<file path="config.mk">
export PLATFORM = asap7
export DESIGN_NAME = proc_context
export DESIGN_NICKNAME = d
export VERILOG_FILES = /design/src/rtl/proc_context_pkg.sv /design/src/rtl/proc_context.sv
export SDC_FILE = /design/constraint.sdc
export NUM_CORES = 1
export LEC_CHECK = 0
export ABC_AREA = 0
export BUFFER_PORTS_ARGS = -buffer_cell BUFx2_ASAP7_75t_R
export CAP_MARGIN = 20
export CELL_PAD_IN_SITES_DETAIL_PLACEMENT = 0
export CELL_PAD_IN_SITES_GLOBAL_PLACEMENT = 1
export CORE_UTILIZATION = 44
export CORNER = WC
export DETAILED_ROUTE_END_ITERATION = 10
export PLACE_DENSITY = 0.9
export SLEW_MARGIN = 30
export SYNTH_ARGS = -nofsm -noshare
export SYNTH_HDL_FRONTEND = slang
export SYNTH_SLANG_ARGS = --single-unit
</file>
<file path="constraint.sdc">
# times in ps, capacitances in fF
create_clock -name clk -period 524 [get_ports clk]
set_input_delay 157.2 -clock clk [delete_from_list [all_inputs] [get_ports clk]]
set_output_delay 157.2 -clock clk [all_outputs]
set_load 10 [all_outputs]
</file>
<file path="src/rtl/proc_context_pkg.sv">
// Shared core definitions: context FSM encodings and default PC / time-slice widths.
// Also used by the control unit and the PC register.
package proc_context_pkg;

  localparam int PC_W_DEF = 10;
  localparam int QW_DEF   = 16;

  typedef enum logic [1:0] {
    OS_RUN     = 2'b00,
    SWITCH_IN  = 2'b01,
    PROC_RUN   = 2'b10,
    SWITCH_OUT = 2'b11
  } ctx_state_e;

  function automatic logic in_switch(input ctx_state_e s);
    return (s == SWITCH_IN) || (s == SWITCH_OUT);
  endfunction

endpackage

</file>
<file path="src/rtl/proc_context.sv">
// Process context manager: switches the PC between the OS and one user process,
// preempting the process when its time slice (counted in non-halted cycles) runs out.
module proc_context
  import proc_context_pkg::*;
#(
  parameter int PC_W = PC_W_DEF,
  parameter int QW   = QW_DEF
) (
  input  logic            clk,
  input  logic            rst,
  input  logic            Halt,
  input  logic            exec_process,
  input  logic            select_proc_reg_write,
  input  logic            select_proc_reg_read,
  input  logic            change_pc,
  input  logic            end_proc,
  input  logic [PC_W-1:0] next_pc,
  input  logic [PC_W-1:0] target_pc,
  input  logic [QW-1:0]   quantum,
  output logic            curr_exec_process,
  output logic            curr_select_proc_reg_write,
  output logic            curr_select_proc_reg_read,
  output logic            pc_load,
  output logic [PC_W-1:0] pc_load_value,
  output logic [PC_W-1:0] proc_saved_pc,
  output logic            preempted,
  output logic [1:0]      ctx_state
);

  ctx_state_e      state, state_nxt;
  logic [PC_W-1:0] os_ret;
  logic [QW-1:0]   counter;
  logic            do_start, do_end, expire;

  assign do_start = (state == OS_RUN) && change_pc;
  assign do_end   = (state == PROC_RUN) && end_proc;
  // end_proc wins over a coincident expiry, so expiry requires end_proc low
  assign expire   = (state == PROC_RUN) && (quantum != '0) && (counter == QW'(1))
                    && !Halt && !end_proc;

  always_ff @(posedge clk) begin
    if (rst) state <= OS_RUN;
    else     state <= state_nxt;
  end

  always_comb begin
    state_nxt = state;
    case (state)
      OS_RUN:     if (do_start) state_nxt = SWITCH_IN;
      SWITCH_IN:  state_nxt = PROC_RUN;
      PROC_RUN:   if (do_end || expire) state_nxt = SWITCH_OUT;
      SWITCH_OUT: state_nxt = OS_RUN;
      default:    state_nxt = OS_RUN;
    endcase
  end

  always_comb begin
    pc_load = in_switch(state);
  end

  assign ctx_state = state;

  always_ff @(posedge clk) begin
    if (rst) begin
      curr_exec_process          <= 1'b0;
      curr_select_proc_reg_write <= 1'b0;
      curr_select_proc_reg_read  <= 1'b0;
    end else if (expire) begin
      curr_exec_process          <= 1'b0;
      curr_select_proc_reg_write <= 1'b0;
      curr_select_proc_reg_read  <= 1'b0;
    end else if (!in_switch(state)) begin
      curr_exec_process          <= exec_process;
      curr_select_proc_reg_write <= select_proc_reg_write;
      curr_select_proc_reg_read  <= select_proc_reg_read;
    end
  end

  always_ff @(posedge clk) begin
    if (rst) begin
      os_ret        <= '0;
      pc_load_value <= '0;
      proc_saved_pc <= '0;
      preempted     <= 1'b0;
      counter       <= '0;
    end else if (do_start) begin
      os_ret        <= next_pc;
      pc_load_value <= target_pc;
      counter       <= quantum;
      preempted     <= 1'b0;
    end else if (do_end) begin
      pc_load_value <= os_ret;
      preempted     <= 1'b0;
    end else if (expire) begin
      proc_saved_pc <= next_pc;
      pc_load_value <= os_ret;
      preempted     <= 1'b1;
    end else if ((state == PROC_RUN) && !Halt && (quantum != '0) && (counter > QW'(1))) begin
      counter <= counter - QW'(1);
    end
  end

endmodule
</file>
## After elaboration in Yosys (flattened, before gate mapping)

Index checks and enable logic that the tools add are counted.

| storage, ports and cells | value |
|---|---|
| word-level logic and storage cells | 53 |
| memories | 0 |
| register bits after elaboration | 52 |
| bits in read-only memories | 0 |
| bits in latches | 0 |
| memory bits (writable) | 0 |

| cells by class | value |
|---|---|
| eq/ne operators | 8 |
| shifts and indexed selects | 0 |
| div/mod/pow operators | 0 |
| add/subtract/negate cells | 1 |
| multiplexer cells | 10 |
| order comparisons | 1 |
| reduce and logical (&&, ||, !) cells | 22 |
| $mul | 0 |
| bitwise operators | 2 |

Operator list:

| operator | number |
|---|---|
| 16-bit 2-to-1 mux | 4 |
| 10-bit 2-to-1 mux | 3 |
| 16-bit by 1-bit equality test with 1-bit output, second input constant | 1 |
| 16-bit by 1-bit > comparator with 1-bit output, second input constant | 1 |
| 16-bit nonzero test | 1 |
| 16-bit by 1-bit subtractor with 16-bit output, second input constant | 1 |
| 1-bit logical AND | 9 |
| 2-bit one-hot mux with 4 select lines | 1 |
| 2-bit != test, second input constant | 3 |
| 3-bit AND reduction | 2 |
| 2-bit equality test, second input constant | 2 |
| 2-bit 2-to-1 mux | 2 |
| 3-bit nonzero test | 1 |
| 3-bit OR reduction | 1 |
| 2-bit by 1-bit equality test with 1-bit output, second input constant | 1 |
| 1-bit zero test | 2 |
| 2-bit zero test | 1 |
| 1-bit logical OR | 2 |
| 2-bit by 1-bit != test with 1-bit output, second input constant | 1 |
| 1-bit inverter | 2 |
| 2-bit AND reduction | 1 |
| 2-bit nonzero test | 1 |
| 2-bit OR reduction | 1 |

## Longest topological paths before layout

Gate-level depths: netlist of the first run.

| depth | value |
|---|---|
| word-level depth | 8 |
| mapped depth | 9 |

## Worst setup path before layout of the first run

No wires, ideal clock.

| timing | value |
|---|---|
| kind | in2reg |
| start | input port quantum[8] |
| end | register state[0], in the netlist ctx_state[0] |
| arrival | 480.9 ps |
| slack | 34.6 ps |
| stages on the path | 7 |
| library setup time | 8.5 ps |
| cell sequence | OR4x1 OR2x2 OA211x2 BUFx6f OR3x1 OA211x2 BUFx2 |

| on the way | value |
|---|---|
| longest elaborated chain between the ends | 8 |

Ends and longest elaborated chain:

| element | line | text |
|---|---|---|
| start, declared | proc_context.sv:19 | `input logic [QW-1:0] quantum,` |
| 16-bit nonzero test | proc_context.sv:38 | `assign expire = (state == PROC_RUN) && (quantum != '0) && (counter == QW'(1))` |
| 1-bit logical AND (2 in a row) | proc_context.sv:38 |  |
| 1-bit logical AND (2 in a row) | proc_context.sv:39 | `&& !Halt && !end_proc;` |
| 1-bit logical OR | proc_context.sv:51 | `PROC_RUN: if (do_end \|\| expire) state_nxt = SWITCH_OUT;` |
| 2-bit by 1-bit != test with 1-bit output (no line) | - |  |
| 2-bit AND reduction (no line) | - |  |
| end signal, assigned | proc_context.sv:43 | `else state <= state_nxt;` |
| end, declared | proc_context.sv:30 | `ctx_state_e state, state_nxt;` |

Every way passes these cells.
A chain may end at the register's enable or synchronous reset.

## Final worst setup path of the first run

| timing | value |
|---|---|
| start | register state[0], in the netlist ctx_state[0] |
| end | output port pc_load |

| on the way | value |
|---|---|
| longest elaborated chain between the ends | 2 |
| elaborated cells between the ends (all ways) | 3 |
| those cells by class | eq/ne: 2; reduce/logical: 1 |

Ends and longest elaborated chain:

| element | line | text |
|---|---|---|
| 2-bit by 1-bit equality test with 1-bit output or 2-bit equality test (tied branches) | proc_context_pkg.sv:16 | `return (s == SWITCH_IN) \|\| (s == SWITCH_OUT);` |
| 1-bit logical OR (*) | proc_context_pkg.sv:16 |  |
| end, declared | proc_context.sv:23 | `output logic pc_load,` |

Every way passes the cells marked *; elsewhere a longest branch is shown, timed or not.

==> results of run 1 <==
report_power, final:
group | internal, mW | switching (mW)
clock network | 0.0116 | 0.0336
registers | 0.110 | 0.00929
logic | 0.0587 | 0.0722
total | 0.180 | 0.115
worst paths after layout:
path	cells after the start	start	slack, ps	to
max	2	ctx_state[0]$_SDFFE_PP0P_	26	pc_load
max reg2reg	5	counter[9]$_SDFFE_PP0P_	37	pc_load_value[7]$_SDFFE_PP0P_
min	1	pc_load_value[9]$_SDFFE_PP0P_	83	pc_load_value[9]$_SDFFE_PP0P_
min reg2reg	1	pc_load_value[9]$_SDFFE_PP0P_	83	pc_load_value[9]$_SDFFE_PP0P_
layout by cell type, fill, tap and decap left out, drive strengths merged, types with 5 or more instances in the layout:
cell type / netlist / final
BUF: 62 / 91
DFFHQN: 52 / 52
INV: 35 / 37
OA211: 33 / 33
NAND2: 23 / 23
NOR2: 20 / 20
AOI211: 19 / 19
OR2: 15 / 15
OA21: 12 / 12
AND3: 10 / 10
OAI21: 10 / 10
AND4: 10 / 10
AO21: 9 / 9
OA31: 9 / 9
AO32: 9 / 9
AND2: 5 / 5
synthesized netlist by cell type, drive strengths merged:
library cell   n
BUF           62
AO32           9
AO21           9
OR2           15
OA21          12
AND5           3
AND4          10
AND2           5
AO22           2
NAND2         23
NOR2          20
OR4            4
OA211         33
OA31           9
INV           35
AOI21          1
AOI221         1
DFFHQN        52
NAND3          2
OAI22          1
AND3          10
AOI211        19
OAI21         10
XOR2           3
AO211          2
OR3            4
XNOR2          2
cells by family (layout without fill, tap and decap cells):
logic type	after synthesis	in the layout	synth area share, %
xor gates and xnor gates	5	5	1.71
AOI/OAI and AO/OA	108	108	31.0
and+or+nand+nor	96	96	19.1
buffers and inverters	97	129	16.0
DFF	52	52	32.3
critical path: stages (launching register included):
cell	delay, ps
DFFHQNx1	140
INVx4	41
BUFx2	69
state kept, by name (all words and copies together) (netlist names):
signal / cells
counter: 16
ctx_state: 2
curr_exec_process: 1
curr_select_proc_reg_read: 1
curr_select_proc_reg_write: 1
os_ret: 10
pc_load_value: 10
preempted: 1
proc_saved_pc: 10
layer usage:
layer,part of all wire (%),vias to the layer above,global-route usage [%]
M7,0,-,0
M6,0,0,0
M4,9.3,43,1.80
M3,47,195,13.6
M5,4.4,0,2.43
M1,-,1285,-
M2,40,1703,16.6
per-stage QoR:
step	cells	worst slack, ps	instance area (um2)
after detailed placement	456	10.5	49.6
after global placement	456	13.7	49.6
after floorplan	358	34.6	47.0
final	464	25.9	50.5
after CTS	464	23.5	50.5
after global routing	464	10.2	50.5
area by class of cell:
cell class / instances / area, um2
clock buffers: 5 / 0.365
clock inverters: 3 / 0.525
fillers: 541 / 52.0
inverters: 35 / 1.57
multi-input cells: 209 / 24.3
flip-flops and latches: 52 / 15.2
well taps: 74 / 2.16
repair buffers: 86 / 6.39
==> flow_summary_export.csv, run 1 <==
group,metric,value,unit
clocking,clk_latency,92,ps
worst_setup_path,crit_fanout,10,
grt,grt_max_degree,31,
clocking,cts_setup_buffers,0,
finish,syn_to_final_growth,7.48,%
detailed_routing,ant_nets,0,
worst_setup_path,worstPathArrival,341,ps
floorplanning,start_util,45.8,%
yosys,yosys.area.top_type,"DFFHQNx1",
clocking,clock-sinks,52,
timing,rsz0062_at_grt,"no",
pwr,peakVddDrop,0.00220,V
yosys,ys_warn_count,1,
timing,fin_crit,498,ps
timing,holdWs,83.4,ps
timing,hold_viol_final,0,
finish,antennaDiodeCount,0,
placed_design,gp_congestion,0.520,
clocking,ctsResizeCount,0,
floorplanning,core,102,um2
detailed_routing,vias,3226,
detailed_routing,m3_length,406,um
grt,grtUsageTotal,7.04,%
grt,grt_pass1_wl,1.41,mm
finish,finalCoreUtilization,49.3,%
floorplanning,dieArea,152,um2
timing,maxSlewViolCount,0,
pwr,power,0.296,mW
placed_design,dp_hpwl,653,um
clocking,hold_buffers,0,
timing,timing.final.crit_share,95.1,%
yosys,synth_area_leaders,"DFFHQNx1 (32%), OA211x2 (8.2%), AOI211x1 (7.1%)",
outcome,outcome,"finished, final reports clean",
yosys,synth_area,47.0,um2
detailed_routing,drt-pass1-iter-count,3,
yosys,syn_nets,402,
detailed_routing,viasPerCell,6.95,
yosys,postSynthAreaPerCell,0.131,um2
yosys,synth_top_area_share,32.3,%
finish,fin_nets,433,
floorplanning,std_cell_rows,37,
floorplanning,die_w,12.3,um
min_path,hold_path.class,"reg -> reg",
worst_setup_path,startpoint_type,"flop",
yosys,netlist_instances,358,
detailed_routing,wl_per_cell,1.88,um
floorplanning,io_pins,71,
detailed_routing,wl_m2,347,um
detailed_routing,wl,873,um
grt,grt_pass1_vias,3076,
timing,finalSetupViolCount,0,
yosys,synth-seq-cells,52,
worst_setup_path,crit_path_end_kind,"output pin",
yosys,synth_cell_types,35,
grt,grt-ovfl-total,0,
clocking,cts_root_buffer,"BUFx2",
floorplanning,die_h,12.3,um
finish,drive_above_1_share,46.4,%
worst_setup_path,critical_path_required,367,ps
placed_design,port_buffers,70,
timing,tns,0,ps
clocking,numCtsBuffers,5,
pwr,leakagePower,562,nW
pwr,powerDensity,5850,mW/mm2
timing,tightest_slew,160,ps
run,maxCapViolCount,0,
timing,slew_headroom,50.0,%
detailed_routing,drt_drc_violations_left,0,
clocking,cts_tree,"done",
detailed_routing,drt-initial-drc-count,94,
detailed_routing,route.m4.wl,81,um
clocking,clkTransAtPathRegs,79,ps
timing,fmax,2010,MHz
yosys,ys_seq_area_share,32.3,%
clocking,clk_path_buf_depth,2,
worst_setup_path,path_class,"reg -> out",
clocking,htree_levels,2,
timing,clock_skew,12.1,ps
No activity file was read; power rests on OpenSTA's default activity.
==> run 2: changes to the inputs <==
--- a/config.mk
+++ b/config.mk
@@ -12,6 +12,7 @@
 export CELL_PAD_IN_SITES_GLOBAL_PLACEMENT = 1
 export CORE_UTILIZATION = 44
 export CORNER = WC
+export CTS_BUF_LIST = BUFx4_ASAP7_75t_R BUFx8_ASAP7_75t_R BUFx16f_ASAP7_75t_R
 export DETAILED_ROUTE_END_ITERATION = 10
 export PLACE_DENSITY = 0.9
 export SLEW_MARGIN = 30
==> constraint.sdc (replaced) <==
# times in ps, capacitances in fF
create_clock -name clk -period 485 [get_ports clk]
set_input_delay 145.5 -clock clk [delete_from_list [all_inputs] [get_ports clk]]
set_output_delay 145.5 -clock clk [all_outputs]
set_load 10 [all_outputs]
==> run 2 against run 1 <==
Routed wire length rose by 0.46%. Non-clock buffer count rose by 4. Setup slack got worse by 8.8 ps. Highest routed layer unchanged.
==> flow_summary_export.csv, run 2 (synthesized netlist as in run 1, its figures left out) <==
group,metric,value,unit
finish,syn_to_final_growth,9.47,%
timing,fin_crit,468,ps
finish,nFillCells,535,
finish,antennaDiodeCount,0,
pwr,powerDensity,6540,mW/mm2
worst_setup_path,path_cells,"INVx1 > BUFx2",
pwr,p_int,0.211,mW
detailed_routing,viasPerCell,6.83,
clocking,clock-sinks,52,
placed_design,gp_congestion,0.513,
timing,maxSlewViolCount,0,
detailed_routing,wl_per_cell,1.87,um
placed_design,dp_hpwl,656,um
floorplanning,dieArea,152,um2
placed_design,dpl_cell_area,50.1,um2
timing,slew_headroom,56.0,%
clocking,numCtsBuffers,5,
finish,drive_above_1_share,47.2,%
timing,clock_skew,7.58,ps
pwr,pwr-share-clk,19.3,%
floorplanning,start_util,45.8,%
grt,grt_pass1_wl,1.43,mm
clocking,clkTransAtPathRegs,51,ps
timing,tns,0,ps
min_path,hold_path.class,"reg -> reg",
grt,grt-ovfl-total,0,
pwr,p_sw,0.124,mW
pwr,peakVddDrop,0.00241,V
worst_setup_path,startpoint_type,"flop",
detailed_routing,drt_drc_violations_left,0,
worst_setup_path,path_class,"reg -> out",
floorplanning,core,102,um2
timing,finalSetupViolCount,0,
worst_setup_path,worstPathArrival,322,ps
finish,fin_nets,437,
finish,final_cell_mix,"BUFx2 (84), DFFHQNx1 (51), INVx1 (34)",
floorplanning,die_h,12.3,um
timing,timing.final.crit_share,96.5,%
worst_setup_path,critical_path_required,340,ps
worst_setup_path,cpPeakStageDelay,120,ps
grt,grt_pass1_vias,3130,
grt,grtUsageTotal,7.11,%
detailed_routing,wl,877,um
detailed_routing,m3_length,416,um
detailed_routing,drt-initial-drc-count,58,
finish,final_common_cell,"BUFx2",
placed_design,port_buffers,70,
timing,hold_viol_final,0,
finish,largest-register,"counter",
pwr,comb_power_share,42.8,%
detailed_routing,vias,3198,
floorplanning,std_cell_rows,37,
worst_setup_path,crit_slowest_cell,"DFFHQNx1",
timing,rsz0062_at_grt,"no",
clocking,hold_buffers,0,
detailed_routing,ant_nets,0,
detailed_routing,drt-pass1-iter-count,3,
finish,largest_reg_flops,16,
finish,design_area,51.4,um2
clocking,clk_path_buf_depth,2,
detailed_routing,wl_m2,335,um
timing,tightest_slew,141,ps
pwr,leakagePower,587,nW
timing,fmax,2140,MHz
pwr,switching_share,37.0,%
worst_setup_path,crit_path_end_kind,"output pin",
clocking,htree_levels,2,
pwr,seq_power_share,37.9,%
floorplanning,io_pins,71,
clocking,clk_latency,87,ps
floorplanning,die_w,12.3,um
grt,grt_max_degree,60,
worst_setup_path,crit_fanout,7,
clocking,cts_tree,"done",
detailed_routing,route.m4.wl,85,um
run,maxCapViolCount,0,
detailed_routing,top_layer,"M5",
clocking,cts_root_buffer,"BUFx4",
outcome,outcome,"finished, final reports clean",
[run 2: changes by cell type in the layout (fill, tap and decap cells not counted), sizes merged]
cell  delta
INV      -1
BUF      +5
[run 2: worst paths after layout]
path	start	to	slack (ps)	depth (start not counted)
setup / recovery	ctx_state[1]$_SDFFE_PP0P_	ctx_state[1]	17	2
hold / removal	preempted$_SDFFE_PP0P_	preempted$_SDFFE_PP0P_	86	1
setup reg to reg	counter[6]$_SDFFE_PP0P_	counter[9]$_SDFFE_PP0P_	20	5
hold reg to reg	preempted$_SDFFE_PP0P_	preempted$_SDFFE_PP0P_	86	1
[run 2: repair_timing]
| action | in CTS | in global routing |
|---|---|---|
| gates resized for setup | 0 | 1 |
| setup buffers | 0 | 0 |
| endpoints found under the setup margin | 0 | 2 |
[run 2: area by class of cell]
class | count | area (um2) | area share, %
Multi-Input combinational cell | 209 | 24.3 | 47.3
Clock buffer | 6 | 0.831 | 1.62
Clock inverter | 2 | 0.452 | 0.879
Inverter | 35 | 1.57 | 3.06
Tap cell | 74 | 2.16 | 4.20
Sequential cell | 52 | 15.2 | 29.5
Timing Repair Buffer | 90 | 6.91 | 13.4
[run 2: power by group through the flow]
stage                     sequential, mW  clock, mW  combinational (mW)
after CTS                          0.128     0.0649               0.144
after detailed placement           0.132          0               0.144
after global routing               0.129     0.0679               0.150
final                              0.128     0.0648               0.144
after floorplan                    0.131          0               0.140
after global placement             0.132          0               0.142
[run 2: metrics by stage]
| stage | util, % | hold slack [ps] | total power [mW] | worst slack, ps | cells |
|---|---|---|---|---|---|
| final | 50.2 | 85.9 | 0.336 | 17.1 | 468 |
| after global routing | 50.2 | 89.6 | 0.347 | 4.87 | 468 |
| after CTS | 50.2 | 86.1 | 0.337 | 9.80 | 468 |
| after detailed placement | 48.9 | 85.9 | 0.276 | 0.907 | 460 |
| after global placement | 48.9 | 85.3 | 0.274 | 5.63 | 460 |
| after floorplan | - | 82.3 | 0.271 | 7.32 | 358 |
[run 2: routing by layer]
metal  GRT usage, %  vias up
M7                0        -
M1                -     1293
M4             2.09       43
M6                0        0
M3             14.5      173
M5             2.13        0
M2             15.9     1689
[run 2: critical path: cells and delay by family (launching register included)]
kind	cells	cell delay, ps
buffers and inverters	2	115
DFF	1	120
==> run 3: changes to the inputs <==
--- a/config.mk
+++ b/config.mk
@@ -5,12 +5,13 @@
 export SDC_FILE = /design/constraint.sdc
 export NUM_CORES = 1
 export LEC_CHECK = 0
-export ABC_AREA = 0
+export ABC_AREA = 1
 export BUFFER_PORTS_ARGS = -buffer_cell BUFx2_ASAP7_75t_R
 export CAP_MARGIN = 20
 export CELL_PAD_IN_SITES_DETAIL_PLACEMENT = 0
 export CELL_PAD_IN_SITES_GLOBAL_PLACEMENT = 1
-export CORE_UTILIZATION = 44
+export CORE_MARGIN = 1
+export CORE_UTILIZATION = 43
 export CORNER = WC
 export CTS_BUF_LIST = BUFx4_ASAP7_75t_R BUFx8_ASAP7_75t_R BUFx16f_ASAP7_75t_R
 export DETAILED_ROUTE_END_ITERATION = 10
==> run 3 against run 2 <==
Total power fell by 3.2%. Clock power fell by 10%. Critical path type unchanged. Largest power group unchanged. Critical endpoint is now ctx_state[0]. First-iteration DRC count decreased by 22%. Routed wire length decreased by 1.4%. Combinational power about the same. Cell area is 3.3% higher. Die area decreased by 1.2%. Non-clock buffer count is 6 lower. Maximum frequency rose by 1.1%. Clock-buffer cell count fell by 1. Utilization is 2.0 points higher.
==> flow_summary_export.csv, run 3 <==
group,metric,value,unit
timing,hold_viol_final,0,
yosys,syn_nets,420,
timing,rsz0062_at_grt,"no",
yosys,postSynthAreaPerCell,0.120,um2
detailed_routing,drt-initial-drc-count,45,
yosys,ys_seq_area_share,33.5,%
pwr,powerDensity,6120,mW/mm2
floorplanning,start_util,44.4,%
yosys,synth-seq-cells,52,
placed_design,dp_slack,24.0,ps
yosys,synth_area_leaders,"DFFHQNx1 (34%), AOI21x1 (12%), NAND2x1 (8.7%)",
clocking,ctsResizeCount,0,
floorplanning,core,102,um2
detailed_routing,viasPerCell,6.15,
detailed_routing,ant_nets,0,
clocking,cts_root_buffer,"BUFx4",
floorplanning,io_pins,71,
yosys,synth_area,45.3,um2
placed_design,dp_hpwl,666,um
finish,largest_reg_flops,16,
clocking,clk_latency,89,ps
clocking,clock-sinks,52,
yosys,synthFlopType,"DFFHQNx1",
detailed_routing,wl_per_cell,1.65,um
grt,grt-ovfl-total,0,
clocking,numCtsBuffers,5,
clocking,cts_setup_buffers,0,
timing,fmax,2160,MHz
grt,grt_max_degree,40,
worst_setup_path,crit_path_end_kind,"output pin",
clocking,clkTransAtPathRegs,51,ps
finish,stdcell_count,524,
yosys,netlist_instances,376,
clocking,clk_path_buf_depth,2,
detailed_routing,drt_drc_violations_left,0,
timing,slew_headroom,42.8,%
detailed_routing,route.m4.wl,74,um
worst_setup_path,startpoint_type,"flop",
finish,final_cell_mix,"BUFx2 (79), DFFHQNx1 (52), INVx1 (51)",
timing,tns,0,ps
detailed_routing,wl_m2,322,um
grt,grt_pass1_wl,1.41,mm
pwr,power,0.325,mW
worst_setup_path,crit_fanout,4,
pwr,leakagePower,621,nW
floorplanning,die_w,12.3,um
yosys,synth_top_area_share,33.5,%
yosys,async_reset_ff_share,0,%
detailed_routing,m3_length,436,um
detailed_routing,wl,865,um
timing,tightest_slew,183,ps
finish,largest-register,"counter",
detailed_routing,vias,3222,
floorplanning,std_cell_rows,37,
finish,nFillCells,577,
worst_setup_path,path_class,"reg -> out",
placed_design,port_buffers,70,
yosys,yosys.area.top_type,"DFFHQNx1",
finish,fin_nets,493,
yosys,netlist_top_cells_count,"DFFHQNx1 (52), INVx1 (52), AOI21x1 (46)",
yosys,ys_warn_count,1,
floorplanning,die_h,12.3,um
detailed_routing,drt-pass1-iter-count,4,
grt,grt_pass1_vias,3204,
finish,drive_above_1_share,31.1,%
grt,grtUsageTotal,7.28,%
finish,final_common_cell,"BUFx2",
worst_setup_path,critical_path_required,340,ps
min_path,hold_path.class,"reg -> reg",
yosys,synth_cell_types,26,
pwr,peakVddDrop,0.00243,V
finish,antennaDiodeCount,0,
finish,design_area,53.1,um2
timing,clock_skew,6.73,ps
worst_setup_path,worstPathArrival,317,ps
timing,timing.final.ws_setup,22.1,ps
clocking,hold_buffers,0,
placed_design,dpl.cell_count,516,
outcome,outcome,"finished, final reports clean",
placed_design,gp_congestion,0.566,
timing,maxSlewViolCount,0,
finish,syn_to_final_growth,17.4,%
timing,fin_crit,463,ps
placed_design,dpl_cell_area,51.8,um2
floorplanning,dieArea,150,um2
clocking,htree_levels,2,
clocking,cts_tree,"done",
timing,finalSetupViolCount,0,
timing,timing.final.crit_share,95.4,%
run,maxCapViolCount,0,
[run 3: cell types whose count changed after synthesis, moves of 15 or more]
cell	before	now
NOR2x1	19	39
AOI21x1	1	46
AO21x1	9	40
NAND2x1	23	45
BUFx2	33	8
INVx1	34	52
OA211x2	33	0
OR2x2	15	0
AOI211x1	19	1
[run 3: worst paths after layout]
path                                  from                       endpoint  slack, ps  cells past startpoint
min          pc_load_value[5]$_SDFFE_PP0P_  pc_load_value[5]$_SDFFE_PP0P_         77                      1
max              ctx_state[0]$_SDFFE_PP0P_                   ctx_state[0]         22                      3
min reg2reg  pc_load_value[5]$_SDFFE_PP0P_  pc_load_value[5]$_SDFFE_PP0P_         77                      1
max reg2reg        counter[0]$_SDFFE_PP0P_  pc_load_value[4]$_SDFFE_PP0P_         31                     10
[run 3: area by class of cell]
class | count | area (um2) | area share, %
inverters | 54 | 2.52 | 4.75
multi-input cells | 252 | 25.7 | 48.3
clock inverters | 3 | 0.787 | 1.48
flip-flops and latches | 52 | 15.2 | 28.5
clock buffers | 5 | 0.510 | 0.960
well taps | 74 | 2.16 | 4.06
repair buffers | 84 | 6.34 | 11.9
[run 3: cells by family after synthesis]
group                  count (synthesis)  share of synthesized area [%]
flip-flops                            52                           33.5
buffers and inverters                 72                           9.79
AND/OR/NAND/NOR                      124                           25.9
AO/OA/AOI/OAI                        123                           29.0
XOR/XNOR                               5                           1.77
[run 3: metrics by stage]
stage / util (%) / hold WS, ps
final: 52.1 / 77.3
after global routing: 52.1 / 81.3
after CTS: 52.1 / 78.4
after detailed placement: 50.9 / 78.3
after global placement: 50.9 / 78.5
after floorplan: - / 75.6
[run 3: critical path, stage by stage, from the launching register on]
cell	delay, ps
DFFHQNx1	101
BUFx2	53
INVx8	15
BUFx2	57
[run 3: metal layers]
layer,part of all wire [%],GRT usage [%]
M3,50,15.4
M4,8.6,2.86
M2,37,15.1
M5,3.7,1.96
M7,0,0
M6,0,0
[run 3: power by group]
part	switching (mW)	leakage [nW]	internal, mW	total, mW
clock network	0.0389	14.6	0.0191	0.0580
logic	0.0862	467	0.0568	0.143
registers	0.00925	139	0.114	0.124
total	0.134	621	0.190	0.325
